`config.mk`:
```
export PLATFORM = ihp-sg13g2
export DESIGN_NAME = ram_fifo_ctrl
export DESIGN_NICKNAME = d
export VERILOG_FILES = /design/src/rtl/ram_fifo_ctrl_pkg.sv /design/src/rtl/ram_fifo_ctrl_ptrs.sv /design/src/rtl/ram_fifo_ctrl.sv
export SDC_FILE = /design/constraint.sdc
export NUM_CORES = 1
export LEC_CHECK = 0
export BUFFER_PORTS_ARGS = -buffer_cell sg13g2_buf_2
export CAP_MARGIN = 0
export CORE_AREA = 18 18 104 107
export CTS_BUF_LIST = sg13g2_buf_2 sg13g2_buf_4 sg13g2_buf_8
export CTS_CLUSTER_SIZE = 7
export DETAILED_ROUTE_END_ITERATION = 8
export DIE_AREA = 0 0 122 125
export PLACE_DENSITY = 0.88
export REMOVE_ABC_BUFFERS = 1
export SYNTH_ARGS = -nofsm -noshare
export SYNTH_HDL_FRONTEND = slang
export SYNTH_SLANG_ARGS = --single-unit
export TNS_END_PERCENT = 20
```
`constraint.sdc`:
```
create_clock -name clk_i -period 1.5 [get_ports clk_i]
set_clock_uncertainty 0.05 [all_clocks]
set_input_delay 0.15 -clock clk_i [delete_from_list [all_inputs] [get_ports clk_i]]
set_output_delay 0.15 -clock clk_i [all_outputs]
set_load 0.03 [all_outputs]
```
`src/rtl/ram_fifo_ctrl_pkg.sv`:
```
`default_nettype none
// ram_fifo_ctrl_pkg: FSM states, grant type and the push/pop arbiter shared by the RAM FIFO controller.
package ram_fifo_ctrl_pkg;

  typedef enum logic [0:0] {
    ST_IDLE  = 1'b0,
    ST_FETCH = 1'b1
  } state_e;

  typedef struct packed {
    logic wr;
    logic rd;
  } grant_t;

  // A contended cycle goes to whichever access type lost the previous contended cycle.
  function automatic grant_t arbitrate(input logic wr_req, input logic rd_req, input logic last_rd);
    grant_t g;
    g.wr = wr_req && (!rd_req || last_rd);
    g.rd = rd_req && (!wr_req || !last_rd);
    return g;
  endfunction

endpackage
`default_nettype wire

```
`src/rtl/ram_fifo_ctrl_ptrs.sv`:
```
`default_nettype none
// ram_fifo_ctrl_ptrs: write/read pointers and RAM occupancy, stepped by the grant strobes.
module ram_fifo_ctrl_ptrs #(
  parameter int ADDR_WIDTH = 8
) (
  input  logic                  clk_i,
  input  logic                  rst_i,
  input  logic                  wr_gnt_i,
  input  logic                  rd_gnt_i,
  output logic [ADDR_WIDTH-1:0] wr_ptr_o,
  output logic [ADDR_WIDTH-1:0] rd_ptr_o,
  output logic [ADDR_WIDTH:0]   ram_cnt_o,
  output logic                  full_o,
  output logic                  empty_o
);
  localparam int CW = ADDR_WIDTH + 1;
  localparam logic [ADDR_WIDTH:0] DEPTH = {1'b1, {ADDR_WIDTH{1'b0}}};

  logic [ADDR_WIDTH-1:0] wr_ptr_q, wr_ptr_d;
  logic [ADDR_WIDTH-1:0] rd_ptr_q, rd_ptr_d;
  logic [ADDR_WIDTH:0]   ram_cnt_q, ram_cnt_d;

  // Pointers wrap naturally at the power-of-two depth; grants are mutually exclusive.
  always_comb begin
    wr_ptr_d  = wr_ptr_q;
    rd_ptr_d  = rd_ptr_q;
    ram_cnt_d = ram_cnt_q;
    if (wr_gnt_i) begin
      wr_ptr_d  = wr_ptr_q + ADDR_WIDTH'(1);
      ram_cnt_d = ram_cnt_q + CW'(1);
    end else if (rd_gnt_i) begin
      rd_ptr_d  = rd_ptr_q + ADDR_WIDTH'(1);
      ram_cnt_d = ram_cnt_q - CW'(1);
    end
  end

  always_ff @(posedge clk_i or posedge rst_i) begin
    if (rst_i) begin
      wr_ptr_q  <= '0;
      rd_ptr_q  <= '0;
      ram_cnt_q <= '0;
    end else begin
      wr_ptr_q  <= wr_ptr_d;
      rd_ptr_q  <= rd_ptr_d;
      ram_cnt_q <= ram_cnt_d;
    end
  end

  assign wr_ptr_o  = wr_ptr_q;
  assign rd_ptr_o  = rd_ptr_q;
  assign ram_cnt_o = ram_cnt_q;
  assign full_o    = (ram_cnt_q == DEPTH);
  assign empty_o   = (ram_cnt_q == '0);

endmodule
`default_nettype wire

```
`src/rtl/ram_fifo_ctrl.sv`:
```
`default_nettype none
// ram_fifo_ctrl: valid/ready stream FIFO on an external single-port RAM with a registered
// output word; pushes and pops share the one RAM access per cycle.
module ram_fifo_ctrl
  import ram_fifo_ctrl_pkg::*;
#(
  parameter int DATA_WIDTH = 8,
  parameter int ADDR_WIDTH = 8
) (
  input  logic                  clk_i,
  input  logic                  rst_i,
  input  logic                  in_valid_i,
  output logic                  in_ready_o,
  input  logic [DATA_WIDTH-1:0] in_data_i,
  output logic                  out_valid_o,
  input  logic                  out_ready_i,
  output logic [DATA_WIDTH-1:0] out_data_o,
  output logic [ADDR_WIDTH:0]   count_o,
  output logic [ADDR_WIDTH-1:0] ram_addr_o,
  output logic                  ram_write_o,
  output logic [DATA_WIDTH-1:0] ram_input_o,
  input  logic [DATA_WIDTH-1:0] ram_output_i
);
  localparam int CW = ADDR_WIDTH + 1;

  state_e                state_q, state_d;
  logic                  out_valid_q, out_valid_d;
  logic [DATA_WIDTH-1:0] out_data_q, out_data_d;
  logic                  last_rd_q, last_rd_d;
  logic [ADDR_WIDTH-1:0] wr_ptr, rd_ptr;
  logic [ADDR_WIDTH:0]   ram_cnt;
  logic                  full, empty, wr_req, rd_req;
  grant_t                gnt;

  // Gating with rst_i keeps the producer stalled and the RAM write off during reset.
  assign wr_req = in_valid_i && !full && !rst_i;
  assign rd_req = (state_q == ST_IDLE) && !empty && (!out_valid_q || out_ready_i);
  assign gnt    = arbitrate(wr_req, rd_req, last_rd_q);

  ram_fifo_ctrl_ptrs #(
    .ADDR_WIDTH(ADDR_WIDTH)
  ) u_ptrs (
    .clk_i    (clk_i),
    .rst_i    (rst_i),
    .wr_gnt_i (gnt.wr),
    .rd_gnt_i (gnt.rd),
    .wr_ptr_o (wr_ptr),
    .rd_ptr_o (rd_ptr),
    .ram_cnt_o(ram_cnt),
    .full_o   (full),
    .empty_o  (empty)
  );

  assign in_ready_o  = gnt.wr;
  assign ram_write_o = in_valid_i && in_ready_o;
  assign ram_input_o = in_data_i;
  assign ram_addr_o  = gnt.rd ? rd_ptr : wr_ptr;
  assign out_valid_o = out_valid_q;
  assign out_data_o  = out_data_q;
  assign count_o     = ram_cnt + CW'(state_q == ST_FETCH) + CW'(out_valid_q);

  always_comb begin
    state_d     = state_q;
    out_valid_d = out_valid_q;
    out_data_d  = out_data_q;
    last_rd_d   = last_rd_q;
    if (wr_req && rd_req) last_rd_d = !last_rd_q;
    if (out_valid_q && out_ready_i) out_valid_d = 1'b0;
    // A FETCH capture lands after the pop clear, so it wins when both hit the same edge.
    case (state_q)
      ST_IDLE: begin
        if (gnt.rd) state_d = ST_FETCH;
      end
      ST_FETCH: begin
        state_d     = ST_IDLE;
        out_valid_d = 1'b1;
        out_data_d  = ram_output_i;
      end
      default: state_d = ST_IDLE;
    endcase
  end

  always_ff @(posedge clk_i or posedge rst_i) begin
    if (rst_i) begin
      state_q     <= ST_IDLE;
      out_valid_q <= 1'b0;
      out_data_q  <= '0;
      last_rd_q   <= 1'b0;
    end else begin
      state_q     <= state_d;
      out_valid_q <= out_valid_d;
      out_data_q  <= out_data_d;
      last_rd_q   <= last_rd_d;
    end
  end

endmodule
`default_nettype wire

```
==> flow_summary.toml, run 1 <==
[placement]
placed_cells = 233
place.detailed.hpwl_um = 4430
place.gp.congestion = 0.480
place_area_mm2 = 0.00390
numPortBuffers = 39
dp_slack_ns = 0.00357

[power_and_ir_drop]
combPwrFrac_pct = 45.3
p_clk_share_pct = 9.5
seqPwrFrac_pct = 45.3
p_sw_mw = 1.57
peakVddDrop_v = 0.00708
switching_share_pct = 33.4
power.leakage_nw = 227
power_density_mw_per_mm2 = 1100
p_int_mw = 3.14

[sta]
slew_viol_final = 0
setup_viol = 12
rsz0062_at_grt = "yes"
max_freq_mhz = 627
fanout_violations = 0
hold_viol_final = 0
tightest_slew_ns = 0.223
timing.final.ws_setup_ns = -0.0953
min_period_ns = 1.60
relSlewSlack_pct = 91.1
fin_crit_sh_pct = 106

[logic_synthesis]
ys_ff_latch = 36
synthCells = 183
synth_warnings = 1
synth_top_cell_by_area = "dfrbpq_1"
ys_types = 28
seq_area_frac_synth_pct = 50.3
synth.cell_area_mm2 = 0.00351
synth.avg_cell_area_um2 = 19.2
ys_top_cells_by_area = "dfrbpq_1 (50%), xnor2_1 (11%), mux2_1 (8.3%), xor2_1 (3.7%), nand2_1 (2.7%)"
synth_top_area_share_pct = 50.3

[routing]
wl_metal2_um = 3280
drc_errors = 0
ant_nets = 0
finalWirelength_um = 5780
via_count = 1450
avgRoutedWirePerCell_um = 22.5
drt-initial-drc-count = 111
first_pass_iters = 4
via_per_inst = 5.64
wl_metal3_um = 2360
route.metal4.wl_um = 146

[clocking]
clk_pin_slew_ns = 0.05
cts_tree = "built"
cts_sinks = 36
clk-insertion-delay-late_ns = 0.22
cts_buffers = 9
htree_levels = 3
cts-hold-fix-buffers = 0
cts_buffer_depth = 2
root_buffer = "buf_4"

[global_routing]
track_usage_pct = 5.53
antenna_found_initial = 0
grt_max_degree = 9
grt_overflow_total = 0
grt_pass1_wl_um = 9250
grt_pass1_vias = 1489

[floorplanning]
dieArea_mm2 = 0.0153
fp.dieH_um = 125
die_width_um = 122
io_pins = 56
core_area_mm2 = 0.00743
row_count = 23
initial_core_util_pct = 47.2
taps = 0

[setup_path]
cp.required_ns = 1.30
crit_path_max_fanout = 6
critPathLaunchType = "register"
critical_path_class = "register to primary output"
arrival_ns = 1.40
cp-end-kind = "primary output"

[hold_path]
hold_path_class = "input pin to register"

[layout]
nets = 275
area_growth_pct = 21.8
drive_gt1_share_pct = 28.8
fin_area_mm2 = 0.00427
fin_cells = 257
n_antenna_cell = 0
fin_util_pct = 57.5

[job]
drv_cap = 0

[outcome]
violations = "setup timing"
status = "finished with violations"
[synthesized netlist by cell type]
master,n
and4_1,1
xor2_1,9
or3_1,2
nor4_2,4
buf_1,11
and3_1,3
inv_1,10
buf_2,2
nor3_1,3
xnor2_1,27
a221oi_1,2
dfrbpq_1,36
and2_1,4
and2_2,1
buf_8,3
buf_4,1
a22oi_1,3
nor2b_1,1
nor2_1,5
nand4_1,4
nand2_1,13
nand3_1,7
and3_2,2
nand3b_1,1
mux2_1,16
or2_1,2
a21oi_1,8
o21ai_1,2
[routing by layer]
metal / track usage, % / share of wire, % / vias to the layer above
Metal1: - / - / 783
Metal2: 15.0 / 57 / 635
Metal3: 7.66 / 41 / 32
Metal4: 0.150 / 2.5 / 0
Metal5: 0 / 0 / -
[power by group through the flow]
| stage | clock, mW | sequential [mW] | combinational (mW) |
|---|---|---|---|
| 6_report | 0.446 | 2.13 | 2.13 |
| 3_3_place_gp | 0 | 2.12 | 1.92 |
| 5_1_grt | 0.496 | 2.17 | 2.31 |
| 3_5_place_dp | 0 | 2.13 | 1.95 |
| 4_1_cts | 0.461 | 2.12 | 2.13 |
| 2_1_floorplan | 0 | 2.30 | 1.08 |
[flip-flops by register name, indices dropped and copies added (netlist names)]
| signal | count |
|---|---|
| last_rd_q | 1 |
| u_ptrs.wr_ptr_o | 8 |
| state_q | 1 |
| out_data_o | 8 |
| u_ptrs.ram_cnt_o | 9 |
| out_valid_o | 1 |
| u_ptrs.rd_ptr_o | 8 |
[through the flow]
stage / hold WS (ns) / TNS [ns] / total power, mW
2_1_floorplan: 0.210 / -14.93 / 3.38
3_3_place_gp: 0.222 / 0 / 4.04
3_5_place_dp: 0.229 / 0 / 4.08
4_1_cts: 0.0589 / -1.07 / 4.71
5_1_grt: 0.0468 / -3.18 / 4.98
6_report: 0.0689 / -0.690 / 4.71
[critical path: stages, from the launching register on]
cell      delay (ns)
dfrbpq_1        0.19
nor4_2          0.16
buf_2           0.12
a22oi_1         0.07
o21ai_1         0.17
buf_8           0.13
buf_8           0.08
mux2_1          0.17
buf_8           0.09
[logic make-up (layout without fill, tap and decap cells)]
kind of cell	after synthesis	count (layout)	share of synthesized area, %
simple gates	53	53	15.5
xor+xnor	36	36	14.9
flops	36	36	50.3
buf+inv	27	101	6.77
mux	16	16	8.27
compound gates	15	15	4.34
[area by class of cell]
type,count,area [um2]
Clock buffer,9,131
Clock inverter,4,21.8
Fill cell,388,3150
Inverter,10,56.2
Multi-Input combinational cell,120,1530
Sequential cell,36,1770
Timing Repair Buffer,78,771
[cells in the final DEF, fill, tap and decap left out, types with 2 or more instances in the layout]
cell type	Yosys	routed
a21oi_1	8	6
a21oi_2	0	2
a221oi_1	2	2
a22oi_1	3	3
and2_1	4	4
and3_1	3	3
and3_2	2	2
buf_1	11	28
buf_2	2	39
buf_4	1	14
buf_8	3	6
dfrbpq_1	36	33
dfrbpq_2	0	3
inv_1	10	13
mux2_1	16	16
nand2_1	13	12
nand3_1	7	7
nand4_1	4	4
nor2_1	5	4
nor3_1	3	3
nor4_2	4	4
o21ai_1	2	2
or2_1	2	2
or3_1	2	2
xnor2_1	27	27
xor2_1	9	9
[what timing repair did]
action	in CTS	in global routing
setup endpoints to repair	13	30
gates resized for setup	21	7
pin swaps	6	12
setup buffers	5	6
[path summary, 6_finish.rpt]
path | depth (start not counted) | slack (ns) | to | start
max | 8 | -0.1 | ram_addr_o[7] | u_ptrs.ram_cnt_o[4]$_DFFE_PP0P_
min | 2 | 0.07 | out_data_o[2]$_DFFE_PP0P_ | ram_output_i[2]
max reg2reg | 9 | -0.01 | u_ptrs.wr_ptr_o[7]$_DFFE_PP0P_ | u_ptrs.ram_cnt_o[4]$_DFFE_PP0P_
min reg2reg | 1 | 0.24 | u_ptrs.rd_ptr_o[7]$_DFFE_PP0P_ | u_ptrs.rd_ptr_o[7]$_DFFE_PP0P_
max in group asynchronous | 3 | 0.98 | u_ptrs.wr_ptr_o[3]$_DFFE_PP0P_ | rst_i
min in group asynchronous | 3 | 0.34 | last_rd_q$_DFFE_PP0P_ | rst_i
(Power assumes the default switching activity.)
==> run 2: changes to the inputs <==
- CORE_AREA: 18 18 104 107 -> 18 18 105 108
- CTS_BUF_LIST: sg13g2_buf_2 sg13g2_buf_4 sg13g2_buf_8 -> unset
- DIE_AREA: 0 0 122 125 -> 0 0 123 126
- PLACE_DENSITY: 0.88 -> 0.87
==> run 2 against run 1 <==
Net effect:
- the run still ends with setup timing unresolved
- die area increased by 1.6%
- wire length increased by 8.0%
- utilization up 1.4 points
- first-iteration DRC count increased by 15%
- sequential power barely moved
- critical path depth did not move
- worst hold slack better by 0.0021 ns
- critical path type unchanged
- critical endpoint is now ram_addr_o[5]
- largest cell class unchanged
- highest routed layer unchanged
==> flow_summary.toml, run 2 (synthesis gave the netlist of run 1 again) <==
[setup_path]
critPathLaunchType = "register"
cp_common_cell = "buf_8"
crit_family = "buffers and inverters"
cp_cell_sequence = "nor4_2, buf_2, a22oi_1, o21ai_1, buf_8, buf_8, mux2_1, buf_8"
slowest_delay_ns = 0.19
critical_path_class = "register to primary output"
path_buf_inv = 4
cp.required_ns = 1.30
crit_path_max_fanout = 5
cp-end-kind = "primary output"
cpMaxStageDelayCell = "dfrbpq_2"
arrival_ns = 1.38

[global_routing]
use_metal4_pct = 0
grt_pass1_vias = 1513
antenna_found_initial = 0
busiest_layer = "Metal2"
globalRoutemetal3Util_pct = 7.96
grt_pass1_wl_um = 9580
track_usage_pct = 5.52
use_metal2_pct = 15.1
grt_overflow_total = 0
grt_max_degree = 9

[hold_path]
hold_path_class = "input pin to register"

[routing]
avgRoutedWirePerCell_um = 23.6
drc_errors = 0
first_pass_iters = 4
via_count = 1475
finalWirelength_um = 6240
ant_nets = 0
drt-initial-drc-count = 128
via_per_inst = 5.59

[layout]
multi_input_comb_area_mm2 = 0.00154
fin_util_pct = 58.9
nets = 282
final_cell_mix = "buf_2 (38), dfrbpq_1 (32), buf_1 (31), xnor2_1 (27), mux2_1 (16)"
fin_area_mm2 = 0.00443
largest_register_ffs = 9
n_antenna_cell = 0
fill_cells = 377
fin_cells = 264
seq_area_mm2 = 0.00177
final_common_cell = "buf_2"
drive_gt1_share_pct = 31.1
area_growth_pct = 26.2

[floorplanning]
taps = 0
core_area_mm2 = 0.00751
die_width_um = 123
row_count = 23
io_pins = 56
initial_core_util_pct = 46.7
fp.dieH_um = 126
dieArea_mm2 = 0.0155

[placement]
place_area_mm2 = 0.00390
numPortBuffers = 39
placed_cells = 230
place.gp.congestion = 0.505
dp_slack_ns = -0.0474
place.detailed.hpwl_um = 4480

[sta]
timing.final.ws_setup_ns = -0.0759
tightest_slew_ns = 0.237
rsz0062_at_grt = "yes"
setup_viol = 19
hold_viol_final = 0
min_period_ns = 1.58
slew_viol_final = 0
fanout_violations = 0
fin_crit_sh_pct = 105
max_freq_mhz = 635
relSlewSlack_pct = 90.6

[power_and_ir_drop]
peakVddDrop_v = 0.00711
power_density_mw_per_mm2 = 1100
power.leakage_nw = 227
p_total_mw = 4.87

[outcome]
status = "finished with violations"
violations = "setup timing"

[job]
drv_cap = 0

[clocking]
clk-insertion-delay-late_ns = 0.22
clk_pin_slew_ns = 0.04
cts_buffer_depth = 2
cts_buffers = 9
cts_tree = "built"
cts_sinks = 36
root_buffer = "buf_4"
htree_levels = 3
run 2: stage by stage:
stage                     hold slack (ns)  setup TNS, ns
after floorplan                     0.210         -14.93
after global placement              0.222              0
after detailed placement            0.224        -0.0839
after CTS                          0.0623         -0.690
after global routing               0.0475          -2.49
final                              0.0709         -0.807
run 2: power by group:
group	switching (mW)	internal, mW
clock network	0.214	0.227
logic	1.18	1.11
registers	0.226	1.91
run 2: area by class of cell:
type	instances	area share (%)
inverter	10	1.27
multi-input combinational	120	34.7
clock buffer	9	2.95
timing repair buffer	85	20.6
sequential	36	40.0
clock inverter	4	0.492
run 2: layer usage:
layer	vias up	routed length, um
Metal5	-	0
Metal4	0	105
Metal1	800	-
Metal3	27	2540
Metal2	648	3600
run 2: repair_timing:
action,in CTS,in global routing
setup buffers,14,7
setup endpoints to repair,19,32
cloned,0,0
gates resized for setup,16,23
hold buffers,0,0
pin swaps,6,14
run 2: final timing paths:
kind | end | startpoint | slack (ns) | depth (start not counted)
setup / recovery | ram_addr_o[5] | u_ptrs.ram_cnt_o[2]$_DFFE_PP0P_ | -0.08 | 8
hold / removal | out_data_o[0]$_DFFE_PP0P_ | ram_output_i[0] | 0.07 | 2
setup reg to reg | u_ptrs.wr_ptr_o[7]$_DFFE_PP0P_ | u_ptrs.ram_cnt_o[3]$_DFFE_PP0P_ | -0.07 | 9
hold reg to reg | u_ptrs.rd_ptr_o[7]$_DFFE_PP0P_ | u_ptrs.rd_ptr_o[7]$_DFFE_PP0P_ | 0.23 | 1
max in group asynchronous | u_ptrs.rd_ptr_o[1]$_DFFE_PP0P_ | rst_i | 0.90 | 3
min in group asynchronous | u_ptrs.wr_ptr_o[2]$_DFFE_PP0P_ | rst_i | 0.20 | 2
==> run 3: changes to the inputs <==
- CORE_AREA: 18 18 105 108 -> 18 18 114 117
- DIE_AREA: 0 0 123 126 -> 0 0 132 135
- PLACE_DENSITY: 0.87 -> 0.75
==> run 3 against run 2 <==
Net effect:
- the flow still finishes with violations (setup timing)
- die area up 15%
- combinational power about the same
- non-clock buffer count down 6
- largest power group unchanged
- critical endpoint is now ram_addr_o[7]
==> flow_summary.toml, run 3 (synthesis gave the netlist of run 1 again) <==
[clocking]
clk_pin_slew_ns = 0.04
cts_tree = "built"
cts_buffers = 9
clk-insertion-delay-late_ns = 0.22
cts-hold-fix-buffers = 0
htree_levels = 3
cts_sinks = 36
cts_buffer_depth = 2
root_buffer = "buf_4"

[layout]
drive_gt1_share_pct = 28.3
final_common_cell = "buf_2"
seq_area_mm2 = 0.00177
largest_register_ffs = 9
n_antenna_cell = 0
fin_area_mm2 = 0.00439
final_cell_mix = "buf_2 (35), dfrbpq_1 (34), buf_1 (29), xnor2_1 (27), mux2_1 (16)"
area_growth_pct = 25.2
fin_util_pct = 48.7
fill_cells = 523
nets = 276
multi_input_comb_area_mm2 = 0.00152

[setup_path]
cp_common_cell = "buf_8"
slowest_delay_ns = 0.22
arrival_ns = 1.43
critPathLaunchType = "register"
cp.required_ns = 1.30
cp-end-kind = "primary output"
crit_path_max_fanout = 4
cpMaxStageDelayCell = "nor4_2"
cp_cell_sequence = "nor4_2, a22oi_1, o21ai_1, buf_8, buf_8, mux2_1, buf_8"
critical_path_class = "register to primary output"

[routing]
via_count = 1439
drc_errors = 0
drt-initial-drc-count = 68
finalWirelength_um = 5990
ant_nets = 0
first_pass_iters = 4
via_per_inst = 5.58
avgRoutedWirePerCell_um = 23.2

[floorplanning]
io_pins = 56
core_area_mm2 = 0.00903
taps = 0
initial_core_util_pct = 38.9
row_count = 25
dieArea_mm2 = 0.0178
fp.dieH_um = 135
die_width_um = 132

[sta]
tns_ns = -1.28
tightest_slew_ns = 0.224
relSlewSlack_pct = 91.1
fin_crit_sh_pct = 108
fanout_violations = 0
slew_viol_final = 0
rsz0062_at_grt = "yes"
hold_viol_final = 0
setup_viol = 18
max_freq_mhz = 615
min_period_ns = 1.63
timing.final.ws_setup_ns = -0.126
hold_ws_ns = 0.0661

[power_and_ir_drop]
power.leakage_nw = 318
power_density_mw_per_mm2 = 1120
peakVddDrop_v = 0.00635
p_total_mw = 4.90

[placement]
place.detailed.hpwl_um = 4450
place.gp.congestion = 0.505
numPortBuffers = 39
place_area_mm2 = 0.00390

[global_routing]
grt_pass1_vias = 1539
grt_overflow_total = 0
grt_max_degree = 9
antenna_found_initial = 0
grt_pass1_wl_um = 9660
track_usage_pct = 4.96

[hold_path]
hold_path_class = "input pin to register"

[outcome]
status = "finished with violations"
violations = "setup timing"

[job]
drv_cap = 0
## run 3: final cells by class
cell class,instances,area share (%)
Multi-Input combinational cell,120,34.7
Inverter,10,1.28
Sequential cell,36,40.2
Timing Repair Buffer,79,20.4
Clock buffer,9,2.97
Clock inverter,4,0.495
## run 3: what timing repair did
action                     in CTS  in global routing
setup endpoints to repair      14                 32
hold endpoints to repair        0                  0
pin swaps                       4                  9
resized for setup              32                  8
setup buffers                   7                  5
## run 3: routing by layer
layer	global-route usage (%)	wire length, um	part of all wire, %	up-vias
Metal5	0	0	0	-
Metal4	0	153	2.6	0
Metal3	8.11	2700	45	31
Metal2	12.3	3140	52	622
Metal1	-	-	-	786
## run 3: stage by stage
step / instances / worst slack (ns)
6_report: 258 / -0.126
5_1_grt: 258 / -0.241
4_1_cts: 253 / -0.0914
3_5_place_dp: 233 / 0.00496
3_3_place_gp: 233 / 0.0706
2_1_floorplan: 166 / -1.00
## run 3: path summary, 6_finish.rpt
check,start,end,slack (ns),cells after the start
max in group asynchronous,rst_i,u_ptrs.rd_ptr_o[3]$_DFFE_PP0P_,0.90,3
worst min-delay path,ram_output_i[5],out_data_o[5]$_DFFE_PP0P_,0.07,2
worst min register to register,u_ptrs.rd_ptr_o[4]$_DFFE_PP0P_,u_ptrs.rd_ptr_o[4]$_DFFE_PP0P_,0.24,1
worst max register to register,u_ptrs.ram_cnt_o[3]$_DFFE_PP0P_,u_ptrs.rd_ptr_o[7]$_DFFE_PP0P_,-0.05,10
worst max-delay path,u_ptrs.ram_cnt_o[0]$_DFFE_PP0P_,ram_addr_o[7],-0.13,7
min in group asynchronous,rst_i,u_ptrs.wr_ptr_o[4]$_DFFE_PP0P_,0.20,2
## run 3: power by group
group	internal [mW]	switching (mW)
Sequential	1.90	0.227
Clock	0.228	0.225
Combinational	1.16	1.16
Total	3.29	1.61
## run 3: critical path, delay by kind of cell (launching register included)
family / cells / cell delay (ns)
buffers and inverters: 3 / 0.31
DFF: 1 / 0.20
AOI/OAI and AO/OA: 2 / 0.30
and+or+nand+nor: 1 / 0.22
muxes: 1 / 0.17
